==> src/rtl/llc_pending_table_if.sv <==
// llc_pending_table_if: alloc/release/lookup/status/sweep bundle for llc_pending_table
interface llc_pending_table_if #(
  parameter int NUM_ENTRIES = 4,
  parameter int SET_BITS    = 9,
  parameter int TAG_BITS    = 16,
  parameter int KINDS       = 4
);
  localparam int IW = $clog2(NUM_ENTRIES);
  localparam int KW = $clog2(KINDS);
  localparam int CW = $clog2(NUM_ENTRIES + 1);
  logic                clr;
  logic                alloc_valid;
  logic                alloc_ready;
  logic [SET_BITS-1:0] alloc_set;
  logic [TAG_BITS-1:0] alloc_tag;
  logic [KW-1:0]       alloc_kind;
  logic [IW-1:0]       alloc_id;
  logic                release_valid;
  logic [IW-1:0]       release_id;
  logic [SET_BITS-1:0] lookup_set;
  logic [TAG_BITS-1:0] lookup_tag;
  logic                lookup_set_hit;
  logic                lookup_line_hit;
  logic [IW-1:0]       lookup_hit_id;
  logic [KINDS-1:0]    kind_pending;
  logic [CW-1:0]       occupancy;
  logic                full;
  logic                empty;
  logic                release_err;
  logic                sweep_start;
  logic                sweep_incr;
  logic [SET_BITS-1:0] sweep_set;
  logic                sweep_active;
  logic                sweep_done;
  modport master (
    output clr, alloc_valid, alloc_set, alloc_tag, alloc_kind, release_valid, release_id,
           lookup_set, lookup_tag, sweep_start, sweep_incr,
    input  alloc_ready, alloc_id, lookup_set_hit, lookup_line_hit, lookup_hit_id, kind_pending,
           occupancy, full, empty, release_err, sweep_set, sweep_active, sweep_done
  );
  modport slave (
    input  clr, alloc_valid, alloc_set, alloc_tag, alloc_kind, release_valid, release_id,
           lookup_set, lookup_tag, sweep_start, sweep_incr,
    output alloc_ready, alloc_id, lookup_set_hit, lookup_line_hit, lookup_hit_id, kind_pending,
           occupancy, full, empty, release_err, sweep_set, sweep_active, sweep_done
  );
endinterface

==> src/rtl/llc_pending_table.sv <==
// llc_pending_table: tracks in-flight LLC transactions with set/line lookup and a set sweep walker
module llc_pending_table #(
  parameter int NUM_ENTRIES = 4,
  parameter int SET_BITS    = 9,
  parameter int TAG_BITS    = 16,
  parameter int KINDS       = 4
) (
  input logic clk,
  input logic rst,
  llc_pending_table_if.slave bus
);
  localparam int IW = $clog2(NUM_ENTRIES);
  localparam int KW = $clog2(KINDS);
  localparam int CW = $clog2(NUM_ENTRIES + 1);
  typedef enum logic {IDLE, WALK} state_t;
  logic [NUM_ENTRIES-1:0] valid_q, valid_d;
  logic [SET_BITS-1:0]    set_q [NUM_ENTRIES];
  logic [SET_BITS-1:0]    set_d [NUM_ENTRIES];
  logic [TAG_BITS-1:0]    tag_q [NUM_ENTRIES];
  logic [TAG_BITS-1:0]    tag_d [NUM_ENTRIES];
  logic [KW-1:0]          kind_q [NUM_ENTRIES];
  logic [KW-1:0]          kind_d [NUM_ENTRIES];
  logic                   err_q, err_d;
  state_t                 state_q, state_d;
  logic [SET_BITS-1:0]    sweep_set_q, sweep_set_d;
  logic                   done_q, done_d;
  logic [IW-1:0]          alloc_id, hit_id;
  logic [CW-1:0]          occ;
  logic [KINDS-1:0]       kp;
  logic                   set_hit, line_hit, full, fire;
  // Everything below reads only the registered table, so same-cycle allocs stay invisible
  always_comb begin
    alloc_id = '0;
    hit_id = '0;
    occ = '0;
    kp = '0;
    set_hit = 1'b0;
    line_hit = 1'b0;
    for (int i = NUM_ENTRIES - 1; i >= 0; i--) begin
      alloc_id = valid_q[i] ? alloc_id : IW'(i);
      hit_id = (valid_q[i] && set_q[i] == bus.lookup_set) ? IW'(i) : hit_id;
    end
    for (int i = 0; i < NUM_ENTRIES; i++) begin
      occ = occ + CW'(valid_q[i]);
      kp[kind_q[i]] = kp[kind_q[i]] | valid_q[i];
      set_hit = set_hit | (valid_q[i] && set_q[i] == bus.lookup_set);
      line_hit = line_hit | (valid_q[i] && set_q[i] == bus.lookup_set && tag_q[i] == bus.lookup_tag);
    end
  end
  assign full = occ == CW'(NUM_ENTRIES);
  assign fire = bus.alloc_valid && !full;
  // alloc_id is always a free slot, so it never collides with a valid release target
  always_comb begin
    valid_d = valid_q;
    set_d = set_q;
    tag_d = tag_q;
    kind_d = kind_q;
    err_d = err_q;
    if (bus.release_valid) begin
      valid_d[bus.release_id] = 1'b0;
      err_d = err_q | !valid_q[bus.release_id];
    end
    if (fire) begin
      valid_d[alloc_id] = 1'b1;
      set_d[alloc_id] = bus.alloc_set;
      tag_d[alloc_id] = bus.alloc_tag;
      kind_d[alloc_id] = bus.alloc_kind;
    end
    if (bus.clr) begin
      valid_d = '0;
      err_d = 1'b0;
    end
  end
  always_comb begin
    state_d = state_q;
    sweep_set_d = sweep_set_q;
    done_d = 1'b0;
    if (bus.sweep_start) begin
      state_d = WALK;
      sweep_set_d = '0;
    end else if (state_q == WALK && bus.sweep_incr) begin
      sweep_set_d = sweep_set_q + 1'b1;
      state_d = &sweep_set_q ? IDLE : WALK;
      done_d = &sweep_set_q;
    end
    if (bus.clr) begin
      state_d = IDLE;
      sweep_set_d = '0;
    end
  end
  always_ff @(posedge clk or posedge rst) begin
    if (rst) begin
      valid_q <= '0;
      err_q <= 1'b0;
      state_q <= IDLE;
      sweep_set_q <= '0;
      done_q <= 1'b0;
    end else begin
      valid_q <= valid_d;
      err_q <= err_d;
      state_q <= state_d;
      sweep_set_q <= sweep_set_d;
      done_q <= done_d;
    end
  end
  always_ff @(posedge clk) begin
    set_q <= set_d;
    tag_q <= tag_d;
    kind_q <= kind_d;
  end
  assign bus.alloc_ready = !full;
  assign bus.alloc_id = alloc_id;
  assign bus.lookup_set_hit = set_hit;
  assign bus.lookup_line_hit = line_hit;
  assign bus.lookup_hit_id = hit_id;
  assign bus.kind_pending = kp;
  assign bus.occupancy = occ;
  assign bus.full = full;
  assign bus.empty = occ == '0;
  assign bus.release_err = err_q;
  assign bus.sweep_set = sweep_set_q;
  assign bus.sweep_active = state_q == WALK;
  assign bus.sweep_done = done_q;
endmodule

==> src/flat_wrapper.sv <==
// flat-port wrapper written by rule: the top's interface ports become plain ports
module llc_pending_table_flat 
#(
  parameter int NUM_ENTRIES = 4,
  parameter int SET_BITS    = 9,
  parameter int TAG_BITS    = 16,
  parameter int KINDS       = 4
)
  (clk, rst, bus_clr, bus_alloc_valid, bus_alloc_set, bus_alloc_tag, bus_alloc_kind, bus_release_valid, bus_release_id, bus_lookup_set, bus_lookup_tag, bus_sweep_start, bus_sweep_incr, bus_alloc_ready, bus_alloc_id, bus_lookup_set_hit, bus_lookup_line_hit, bus_lookup_hit_id, bus_kind_pending, bus_occupancy, bus_full, bus_empty, bus_release_err, bus_sweep_set, bus_sweep_active, bus_sweep_done);
  llc_pending_table_if #(.NUM_ENTRIES(NUM_ENTRIES), .SET_BITS(SET_BITS), .TAG_BITS(TAG_BITS), .KINDS(KINDS)) bus_i ();
  input logic clk;
  input logic rst;
  input wire logic [$bits(bus_i.clr)-1:0] bus_clr;
  input wire logic [$bits(bus_i.alloc_valid)-1:0] bus_alloc_valid;
  input wire logic [$bits(bus_i.alloc_set)-1:0] bus_alloc_set;
  input wire logic [$bits(bus_i.alloc_tag)-1:0] bus_alloc_tag;
  input wire logic [$bits(bus_i.alloc_kind)-1:0] bus_alloc_kind;
  input wire logic [$bits(bus_i.release_valid)-1:0] bus_release_valid;
  input wire logic [$bits(bus_i.release_id)-1:0] bus_release_id;
  input wire logic [$bits(bus_i.lookup_set)-1:0] bus_lookup_set;
  input wire logic [$bits(bus_i.lookup_tag)-1:0] bus_lookup_tag;
  input wire logic [$bits(bus_i.sweep_start)-1:0] bus_sweep_start;
  input wire logic [$bits(bus_i.sweep_incr)-1:0] bus_sweep_incr;
  output wire logic [$bits(bus_i.alloc_ready)-1:0] bus_alloc_ready;
  output wire logic [$bits(bus_i.alloc_id)-1:0] bus_alloc_id;
  output wire logic [$bits(bus_i.lookup_set_hit)-1:0] bus_lookup_set_hit;
  output wire logic [$bits(bus_i.lookup_line_hit)-1:0] bus_lookup_line_hit;
  output wire logic [$bits(bus_i.lookup_hit_id)-1:0] bus_lookup_hit_id;
  output wire logic [$bits(bus_i.kind_pending)-1:0] bus_kind_pending;
  output wire logic [$bits(bus_i.occupancy)-1:0] bus_occupancy;
  output wire logic [$bits(bus_i.full)-1:0] bus_full;
  output wire logic [$bits(bus_i.empty)-1:0] bus_empty;
  output wire logic [$bits(bus_i.release_err)-1:0] bus_release_err;
  output wire logic [$bits(bus_i.sweep_set)-1:0] bus_sweep_set;
  output wire logic [$bits(bus_i.sweep_active)-1:0] bus_sweep_active;
  output wire logic [$bits(bus_i.sweep_done)-1:0] bus_sweep_done;
  assign bus_i.clr = bus_clr;
  assign bus_i.alloc_valid = bus_alloc_valid;
  assign bus_i.alloc_set = bus_alloc_set;
  assign bus_i.alloc_tag = bus_alloc_tag;
  assign bus_i.alloc_kind = bus_alloc_kind;
  assign bus_i.release_valid = bus_release_valid;
  assign bus_i.release_id = bus_release_id;
  assign bus_i.lookup_set = bus_lookup_set;
  assign bus_i.lookup_tag = bus_lookup_tag;
  assign bus_i.sweep_start = bus_sweep_start;
  assign bus_i.sweep_incr = bus_sweep_incr;
  assign bus_alloc_ready = bus_i.alloc_ready;
  assign bus_alloc_id = bus_i.alloc_id;
  assign bus_lookup_set_hit = bus_i.lookup_set_hit;
  assign bus_lookup_line_hit = bus_i.lookup_line_hit;
  assign bus_lookup_hit_id = bus_i.lookup_hit_id;
  assign bus_kind_pending = bus_i.kind_pending;
  assign bus_occupancy = bus_i.occupancy;
  assign bus_full = bus_i.full;
  assign bus_empty = bus_i.empty;
  assign bus_release_err = bus_i.release_err;
  assign bus_sweep_set = bus_i.sweep_set;
  assign bus_sweep_active = bus_i.sweep_active;
  assign bus_sweep_done = bus_i.sweep_done;
  llc_pending_table #(.NUM_ENTRIES(NUM_ENTRIES), .SET_BITS(SET_BITS), .TAG_BITS(TAG_BITS), .KINDS(KINDS)) u_core (.clk(clk), .rst(rst), .bus(bus_i));
endmodule
==> config.mk <==
export PLATFORM = asap7
export DESIGN_NAME = llc_pending_table_flat
export DESIGN_NICKNAME = d
export VERILOG_FILES = /design/src/rtl/llc_pending_table_if.sv /design/src/rtl/llc_pending_table.sv /design/src/flat_wrapper.sv
export SDC_FILE = /design/constraint.sdc
export NUM_CORES = 1
export LEC_CHECK = 0
export ABC_AREA = 1
export BUFFER_PORTS_ARGS = -buffer_cell BUFx2_ASAP7_75t_R
export CAP_MARGIN = 0
export CORE_MARGIN = 1
export CORE_UTILIZATION = 30
export CORNER = TC
export CTS_BUF_LIST = BUFx16f_ASAP7_75t_R
export DETAILED_ROUTE_END_ITERATION = 10
export GPL_TIMING_DRIVEN = 0
export PLACE_DENSITY = 0.52
export SLEW_MARGIN = 20
export SYNTH_ARGS = -nofsm -noshare
export SYNTH_HDL_FRONTEND = slang
export SYNTH_SLANG_ARGS = --single-unit
export TNS_END_PERCENT = 50
==> constraint.sdc <==
# times in ps, capacitances in fF
create_clock -name clk -period 410 [get_ports clk]
set_clock_uncertainty 20 [all_clocks]
set_input_delay 0 -clock clk [delete_from_list [all_inputs] [get_ports clk]]
set_output_delay 0 -clock clk [all_outputs]
set_load 1 [all_outputs]
==> impl_results.md, run 1 <==
- Num Clock Sinks: 124
- Hold Path Class: primary input to register
- Via Count: 7341
- Residual DRC count: 0
- Congestion Overflow GR: 0
- Routed wire length: 2430 um
- Internal power: 0.940 mW
- Tcrit/Tclk final: 0.968
- Number of global-route vias before repair: 6964
- Max clock buf depth: 2
- Layout cell share with drive strength beyond 1: 0.433
- Count of final setup violators: 0
- Multi-input logic area: 51.8 sq um
- Worst EP required: 390 ps
- CTS Buf Count: 17
- Vias per Instance: 6.39
- Syn. warnings: 1
- Fmax achieved: 2520 MHz
- Fraction of the mapped netlist area in adder cells: 0.00214
- Register Area: 37.6 sq um
- Row cnt: 65
- CP endpoint kind: primary output
- Largest family of logic cells by synthesized area: simple AND/OR/NAND/NOR gates
- Die Wd: 19.8 um
- GPL Wtd Cong: 0.564
- Clock power frac: 0.398
- Compound-Gate Fraction of Synth Area: 0.204
- Area growth from synthesis to layout: 31.7%
- Pre-antenna DRT Iters: 4
- Synth cell types: 37
- RSZ-0062 raised after global routing: yes
- Cells after Synth: 726
- Sw Share: 0.277
- Cell Count, Final, Fillers Out: 1149
- Count of max-cap constraint violations: 0
- Outcome: completed
- Pins Over Slew Limit: 0
- Crit path max fanout: 4
- Clock slew at reported path FFs: 11 ps
- CTS H-tree lvls: 4
- Final hold viol count: 0
- Seq pwr share: 0.371
- Slew HR: 0.775
- CTS tree: built
- DPL Wire Length: 1760 um
- Critical path class: register to primary output
- Leakage Power: 108 nW
- Xor/xnor share of the synthesized area: 0.104
- Wire length per cell: 2.11 um
- Largest net degree at the start of global routing: 17
- Simple-Gate Fraction of Synth Area: 0.229
- Worst vdd ir: 6.12 mV
- Final nets: 1068
- Clk root buf: BUFx16f
- Inst Count DP: 955
- Mapped Area: 95.5 sq um
- Die H: 19.8 um
- N_diodes: 0
- Port Buffers: 84
- Starting density of the core: 0.306
- Clock latency on the worst-skew pair: 60 ps
- First-pass GRT wire length: 3690 um
- Num ports: 89
- # fillers: 1609
- Antenna viol nets, final: 0
- Worst-Margin Slew: 72.1 ps
- CP arrival: 377 ps
- Power density of the placed cells: 10300 nW/um^2
- CP startpoint kind: register
- Total GRT Usage: 0.0765
- Register area share after synthesis: 0.393
- Psw: 0.361 mW
- Mean post-synth cell area: 0.131 sq um
- Final Util: 0.403
- Seq cells post-synth: 124
- Core area: 312 sq um
- Fin crit period: 397 ps
- Gate power share: 0.231
- Total die area: 394 sq um
- DRC marker count from the first detailed-route iteration: 133
## logic make-up (layout without fill, tap and decap cells)
group | after synthesis | in the layout
fa+ha+maj | 1 | 1
other cells | 1 | 16
xor+xnor | 62 | 62
flops | 124 | 124
compound gates | 189 | 189
simple gates | 234 | 234
buf+inv | 115 | 393
## worst paths after layout
check                             startpoint                 endpoint  slack, ps  cells after the start
min in group asynchronous                rst  u_core.bus.sweep_set[4]         17                      7
setup reg to reg           u_core.valid_q[0]        u_core.valid_q[3]         19                      9
setup / recovery            u_core.kind_q[7]      bus_kind_pending[0]         13                     13
max in group asynchronous                rst        u_core.valid_q[0]        324                      7
hold / removal             bus_alloc_tag[12]         u_core.tag_q[12]          1                      5
hold reg to reg             u_core.set_q[17]         u_core.set_q[17]         49                      2
## state kept, by name, indices dropped and copies added (netlist names)
register	count
u_core.bus.sweep_done	1
u_core.bus.sweep_set	9
u_core.bus.release_err	1
u_core.valid_q	4
u_core.set_q	36
u_core.tag_q	64
u_core.bus.sweep_active	1
u_core.kind_q	8
## per-layer routing
metal  track usage  wire (um)  vias up
M7               0          0        -
M6               0          0        0
M5          0.0150         48        0
M4          0.0219        148       55
M3           0.150       1140      300
M2           0.185       1090     4037
M1               -          -     2949
## synthesized netlist by cell type (all sizes together)
master,number,area (sq um)
FA,1,0.204
XNOR2,60,9.62
DFFHQN,108,31.5
AO21,102,8.92
AND4,2,0.204
OR4,23,2.35
AND3,27,2.36
BUF,35,2.89
OR3,4,0.350
AND5,1,0.117
NAND3,3,0.481
OAI22,7,1.02
OR5,5,0.583
AO22,18,2.36
TIEHI,1,0.0437
OA22,4,0.583
XOR2,2,0.321
AND2,18,1.63
OA21,29,2.96
DFFASRHQN,16,6.07
AOI22,2,0.292
AOI221,1,0.204
AO221,3,0.437
OA211,3,0.350
NOR2,108,9.51
INV,80,3.54
NOR3,3,0.612
AOI21,14,1.63
OAI21,6,0.700
NAND2,40,3.62
## power groups by stage
stage | combinational, mW | sequential (mW) | clock [mW]
2_1_floorplan | 0.223 | 0.483 | 0
3_3_place_gp | 0.267 | 0.490 | 0
3_5_place_dp | 0.267 | 0.489 | 0
4_1_cts | 0.297 | 0.482 | 0.521
5_1_grt | 0.316 | 0.486 | 0.534
6_report | 0.301 | 0.482 | 0.518
## what timing repair did
| action | CTS | global route |
|---|---|---|
| endpoints found under the hold margin | 140 | 0 |
| endpoints found under the setup margin | 0 | 4 |
| resized for setup | 0 | 11 |
| hold buffers | 158 | 0 |
| setup buffers | 0 | 4 |
## layout by cell type, fill, tap and decap left out, types with 11 or more instances in the layout
| cell | n |
|---|---|
| BUFx2 | 266 |
| DFFHQNx1 | 107 |
| NOR2x1 | 105 |
| AO21x1 | 102 |
| INVx1 | 77 |
| XNOR2x2 | 60 |
| NAND2x1 | 38 |
| OA21x2 | 29 |
| AND3x1 | 27 |
| OR4x1 | 23 |
| BUFx16f | 19 |
| AO22x1 | 18 |
| AND2x2 | 17 |
| DFFASRHQNx1 | 16 |
| TIEHIx1 | 16 |
| AOI21x1 | 14 |
| BUFx3 | 11 |
## worst max-delay path: stages (launching register included)
cell and delay, ps:
DFFHQNx2 74, INVx3 20, NOR2x2 16, NAND3x1 15, NAND2x2 18, NOR2x1 16, OAI21x1 18, NAND2x1 14
NAND3x1 24, AOI21x1 18, OAI21x1 23, NOR3x2 24, AOI21x1 16, BUFx3 19
## cell type report
type	count	area share
inverter	80	0.0284
sequential	124	0.299
clock buffer	19	0.0485
tap	130	0.0301
timing repair buffer	246	0.144
multi-input combinational	486	0.412
buffer	35	0.0230
clock inverter	13	0.0102
tie	16	0.00557
## metrics by stage
stage / worst slack [ps] / total power [mW] / instance area [sq um] / hold slack [ps] / setup TNS, ps
floorplan: 103 / 0.706 / 96.1 / -25.4 / 0
global placement: 58.7 / 0.757 / 106 / 0.362 / 0
detailed placement: 58.5 / 0.756 / 106 / 0.103 / 0
CTS: 4.23 / 1.30 / 125 / 0.176 / 0
global route: -5.74 / 1.34 / 126 / 0.521 / -17.4
finish: 13.3 / 1.30 / 126 / 1.21 / 0
Note: power is estimated with default switching activity, not from simulation.
==> inputs of run 2 (changes only) <==
- ABC_AREA: 1 -> 0
- SLEW_MARGIN: 20 -> unset
==> run 2 against run 1 <==
  * Clock power decreased by 7.1%
  * Fmax up 12%
  * First-iteration DRC count increased by 34%
  * Die area down 6.9%
  * Sequential share of layout area rose by 2.2 points
==> impl_results.md, run 2 <==
- Outcome: completed
- Count of max-cap constraint violations: 0
- Mean post-synth cell area: 0.143 sq um
- Cells after Synth: 617
- Fmax achieved: 2820 MHz
- Primary FF master, synth: DFFHQNx1
- Clock latency on the worst-skew pair: 59 ps
- Synth top area share: 0.357
- Crit path max fanout: 5
- CP endpoint kind: register
- Final nets: 961
- Fin crit period: 355 ps
- Max stage delay on crit path: 71 ps
- Largest net degree at the start of global routing: 17
- CTS Buf Count: 17
- Seq cells post-synth: 124
- Layout cell share with drive strength beyond 1: 0.505
- Crit-path cells: OR2x2 -> OR5x1 -> OR3x1 -> OR5x1 -> BUFx2 -> INVx1 -> BUFx2
- Number of flip-flops in the largest register: 64
- RSZ-0062 raised after global routing: no
- Post-synth ARST share: 0.129
- CTS tree: built
- Port Buffers: 87
- Register area share after synthesis: 0.426
- Slew HR: 0.774
- DPL Wire Length: 1540 um
- Tcrit/Tclk final: 0.866
- Worst-Margin Slew: 72.2 ps
- Final hold viol count: 0
- Family with the most delay on the worst path: simple AND/OR/NAND/NOR gates
- Yosys top cell by area: DFFHQNx1
- Clock slew at reported path FFs: 13 ps
- Most frequent cells in the layout: 278 x BUFx2, 108 x DFFHQNx1, 87 x AO21x1
- Die H: 19.1 um
- Register Area: 37.6 sq um
- Synth cell count leaders: 108 x DFFHQNx1, 87 x AO21x1, 86 x NOR2x1, 70 x XOR2x2, 39 x NAND2x1
- N_diodes: 0
- Area growth from synthesis to layout: 32.9%
- Critical path class: register to register
- Multi-input logic area: 46.8 sq um
- Reg with most FFs: u_core.tag_q
- Row cnt: 63
- CP startpoint kind: register
- CP max-delay cell: DFFASRHQNx1
- Die Wd: 19.1 um
- Cell Count, Final, Fillers Out: 1038
- CTS H-tree lvls: 4
- Total die area: 367 sq um
- Worst vdd ir: 5.39 mV
- Leakage Power: 97.2 nW
- Hold Path Class: primary input to register
- First-pass GRT wire length: 3260 um
- CP arrival: 378 ps
- Syn. warnings: 1
- Core area: 291 sq um
- Congestion Overflow GR: 0
- Most common cell after layout, fill and taps aside: BUFx2
- Wire length per cell: 2.06 um
- Max clock buf depth: 2
- GPL Wtd Cong: 0.561
- Setup TNS: 0 ps
- # fillers: 1495
- Vias per Instance: 6.24
- Mapped Area: 88.2 sq um
- Pins Over Slew Limit: 0
- Num ports: 89
- Starting density of the core: 0.303
- Num Clock Sinks: 124
- Worst EP required: 433 ps
- Number of global-route vias before repair: 6428
- M4 WL: 115 um
- Buf/Inv on CP: 3
- Routed wire length: 2140 um
- Synth cell types: 33
- Via Count: 6474
- Antenna viol nets, final: 0
- M3 WL: 1020 um
- Length of routed wiring on M2: 934 um
- Residual DRC count: 0
- Top post-synthesis cells by area: DFFHQNx1 36%, XOR2x2 13%, AO21x1 8.6%
- Count of final setup violators: 0
- Most numerous cell in the Yosys netlist: DFFHQNx1
- DRC marker count from the first detailed-route iteration: 178
- Power density of the placed cells: 10900 nW/um^2
- Clk root buf: BUFx16f
- Total GRT Usage: 0.0723
- Pre-antenna DRT Iters: 4
- Number of setup buffers added after CTS: 0
- Inst Count DP: 845
-- run 2: cell count changes after synthesis, moves of 8 or more --
cell | before | now
XOR2x2 | 2 | 70
AO21x1 | 102 | 87
AOI21x1 | 14 | 3
AND3x1 | 27 | 9
XNOR2x2 | 60 | 26
INVx1 | 77 | 36
OR4x1 | 23 | 7
AND2x2 | 17 | 7
AO22x1 | 18 | 0
OA33x2 | 0 | 8
NOR2x1 | 107 | 86
AND4x1 | 2 | 17
-- run 2: what timing repair did --
action / 4_1_cts / 5_1_grt
hold endpoints to repair: 140 / 0
endpoints found under the setup margin: 0 / 0
hold buffers: 161 / 0
resized for setup: 0 / 0
-- run 2: cells by family after synthesis --
| group | count (synthesis) | share of synthesized area |
|---|---|---|
| AO/OA/AOI/OAI | 140 | 0.158 |
| other | 1 | 0.000496 |
| AND/OR/NAND/NOR | 189 | 0.196 |
| flip-flops | 124 | 0.426 |
| buffers and inverters | 66 | 0.0427 |
| adder cells (fa/ha/maj) | 1 | 0.00231 |
| XOR/XNOR | 96 | 0.175 |
-- run 2: tightest hold or removal path: stages --
cell and delay [ps]:
BUFx2 15, BUFx2 17, BUFx2 17, BUFx2 21, AO21x1 22
-- run 2: per-stage QoR --
stage	cell area, sq um	util	worst slack [ps]	power, mW	hold WS, ps
after floorplan	88.9	-	94.5	0.716	-25.4
after global placement	98.9	0.340	78.5	0.764	-1.08
after detailed placement	98.9	0.340	77.6	0.764	-1.02
after CTS	117	0.403	57.9	1.28	0.0304
after global routing	117	0.403	49.4	1.31	2.44
final	117	0.403	55.1	1.28	1.96
-- run 2: path summary, 6_finish.rpt --
path                                         startpoint                      end  slack [ps]  depth (start not counted)
max in group asynchronous                           rst  u_core.bus.sweep_set[7]         338                          6
worst max-delay path            u_core.bus.sweep_set[1]    u_core.bus.sweep_done          55                          7
min in group asynchronous                           rst  u_core.bus.sweep_active           6                          6
worst min-delay path                   bus_alloc_set[7]         u_core.set_q[25]           2                          5
worst min register to register         u_core.tag_q[11]         u_core.tag_q[11]          48                          2
worst max register to register  u_core.bus.sweep_set[1]    u_core.bus.sweep_done          55                          7
-- run 2: layout make-up --
cell class	instances	share of cell area
tie	16	0.00597
clock inverter	15	0.0101
clock buffer	17	0.0465
tap	126	0.0313
buffer	30	0.0187
sequential	124	0.320
inverter	36	0.0134
timing repair buffer	248	0.154
multi-input combinational	426	0.399
-- run 2: metal layers --
metal | global-route usage | vias to the layer above | part of all wire
M4 | 0.0196 | 87 | 0.054
M1 | - | 2624 | -
M3 | 0.143 | 251 | 0.47
M6 | 0 | 0 | 0
M5 | 0.0221 | 0 | 0.035
M7 | 0 | - | 0
M2 | 0.168 | 3512 | 0.44
-- run 2: where the power goes --
part,internal [mW],total (mW),switching (mW)
combinational,0.197,0.302,0.105
sequential,0.440,0.495,0.0551
clock,0.297,0.481,0.184
total,0.934,1.28,0.344
==> inputs of run 3 (changes only) <==
- CELL_PAD_IN_SITES_DETAIL_PLACEMENT: unset -> 1
- CELL_PAD_IN_SITES_GLOBAL_PLACEMENT: unset -> 2
- CORE_ASPECT_RATIO: unset -> 0.9
- PLACE_DENSITY: 0.52 -> 0.69
==> run 3 against run 2 <==
  * Via count grew 5.9%
  * Fmax up 0.59%
  * Critical path depth is the same
  * First-iteration DRC count shrank 22%
  * Die area hardly changed
  * Largest power group unchanged
  * Critical endpoint unchanged
==> impl_results.md, run 3 (synthesis gave the netlist of run 2 again) <==
- Leakage Power: 96.9 nW
- Starting density of the core: 0.307
- Area growth from synthesis to layout: 32.3%
- CP endpoint kind: register
- CTS H-tree lvls: 4
- Clock latency on the worst-skew pair: 59 ps
- Critical path class: register to register
- Setup TNS: 0 ps
- Most common cell after layout, fill and taps aside: BUFx2
- Outcome: completed
- Num Clock Sinks: 124
- DPL Wire Length: 1680 um
- RSZ-0062 raised after global routing: no
- Largest net degree at the start of global routing: 17
- R2R setup slack: 57 ps
- Hold Path Class: primary input to register
- Clk root buf: BUFx16f
- Die H: 18.3 um
- Worst flop-to-flop path endpoint: u_core.bus.sweep_done
- Worst-Margin Slew: 76.0 ps
- Num ports: 89
- Via Count: 6854
- Reg with most FFs: u_core.tag_q
- Layout cell share with drive strength beyond 1: 0.503
- DRC marker count from the first detailed-route iteration: 138
- Final nets: 956
- Register Area: 37.6 sq um
- Routed wire length: 2310 um
- Crit path max fanout: 5
- Congestion Overflow GR: 0
- Antenna viol nets, final: 0
- Max clock buf depth: 2
- CP startpoint kind: register
- Pre-antenna DRT Iters: 4
- Number of global-route vias before repair: 6628
- Worst EP required: 429 ps
- CP arrival: 372 ps
- First-pass GRT wire length: 3500 um
- Fmax achieved: 2830 MHz
- Die Wd: 20.1 um
- Count of max-cap constraint violations: 0
- Row cnt: 59
- Wire length per cell: 2.25 um
- Residual DRC count: 0
- CTS Buf Count: 17
- Slew HR: 0.762
- Pins Over Slew Limit: 0
- Count of final setup violators: 0
- Final hold viol count: 0
- Number of flip-flops in the largest register: 64
- FF-to-FF Start: u_core.bus.sweep_set[1]
- Total die area: 367 sq um
- # fillers: 1778
- CTS tree: built
- Design Area, Final: 117 sq um
- Vias per Instance: 6.69
- Area post-placement: 98.6 sq um
- Port Buffers: 87
- Worst vdd ir: 4.42 mV
- Most frequent cells in the layout: 273 x BUFx2, 108 x DFFHQNx1, 87 x AO21x1
- Final Util: 0.406
- Inst Count DP: 837
- N_diodes: 0
- Core area: 287 sq um
- Total GRT Usage: 0.0764
- Power density of the placed cells: 11000 nW/um^2
- Cell Count, Final, Fillers Out: 1025
- Worst hold start: bus_alloc_set[2]
- GPL Wtd Cong: 0.588
- WHS Endpoint: u_core.set_q[20]
- Tcrit/Tclk final: 0.860
- Fin crit period: 353 ps
- Hold depth: 5
- Multi-input logic area: 46.8 sq um
- Clock slew at reported path FFs: 12 ps
- R2r worst-path depth: 7
- Cts repair resizes: 0
-- run 3: cell count changes in the layout (fill, tap and decap cells not counted) --
cell   change
BUFx2      -5
INVx2      +1
INVx3      -2
INVx5      +1
-- run 3: worst max-delay path, stage by stage, from the launching register on --
cell	delay [ps]
DFFASRHQNx1	70
OR2x2	32
OR5x1	63
OR3x1	49
OR5x1	53
BUFx2	22
INVx1	7
BUFx2	16
-- run 3: layout make-up --
cell class / instances / area share
Tie cell: 16 / 0.00600
Timing Repair Buffer: 243 / 0.152
Clock buffer: 17 / 0.0467
Inverter: 36 / 0.0135
Multi-Input combinational cell: 426 / 0.401
Buffer: 30 / 0.0187
Sequential cell: 124 / 0.322
Tap cell: 118 / 0.0295
Clock inverter: 15 / 0.0102
-- run 3: where the power goes --
part / total, mW / switching [mW] / internal [mW]
logic: 0.305 / 0.108 / 0.196
clock network: 0.482 / 0.185 / 0.298
registers: 0.496 / 0.0564 / 0.440
-- run 3: how the worst max path moves through the flow --
stage | startpoint | endpoint | slack (ps) | cells past startpoint
global placement | u_core.bus.sweep_set[1] | u_core.bus.sweep_active | 81 | 5
floorplan | u_core.bus.sweep_set[1] | u_core.bus.sweep_active | 95 | 5
global route | u_core.bus.sweep_set[1] | u_core.bus.sweep_done | 49 | 7
detailed placement | u_core.bus.sweep_set[1] | u_core.bus.sweep_active | 79 | 5
CTS | u_core.bus.sweep_set[1] | u_core.bus.sweep_done | 58 | 7
finish | u_core.bus.sweep_set[1] | u_core.bus.sweep_done | 57 | 7
-- run 3: stage by stage --
stage               hold slack (ps)  setup slack [ps]  power [mW]
floorplan                     -25.4              94.5       0.716
global placement               1.28              80.6       0.765
detailed placement             1.65              78.6       0.768
CTS                           0.113              58.2        1.29
global route                   1.95              49.3        1.31
finish                        0.754              57.2        1.28
-- run 3: metal layers --
layer / track usage / wire [um]
M3: 0.144 / 1050
M4: 0.0174 / 114
M5: 0.0247 / 75
M2: 0.188 / 1070
M7: 0 / 0
M6: 0 / 0
-- run 3: repair_timing --
item | in CTS | in global routing
hold buffers | 156 | 0
endpoints found under the hold margin | 140 | 0
setup buffers | 0 | 0
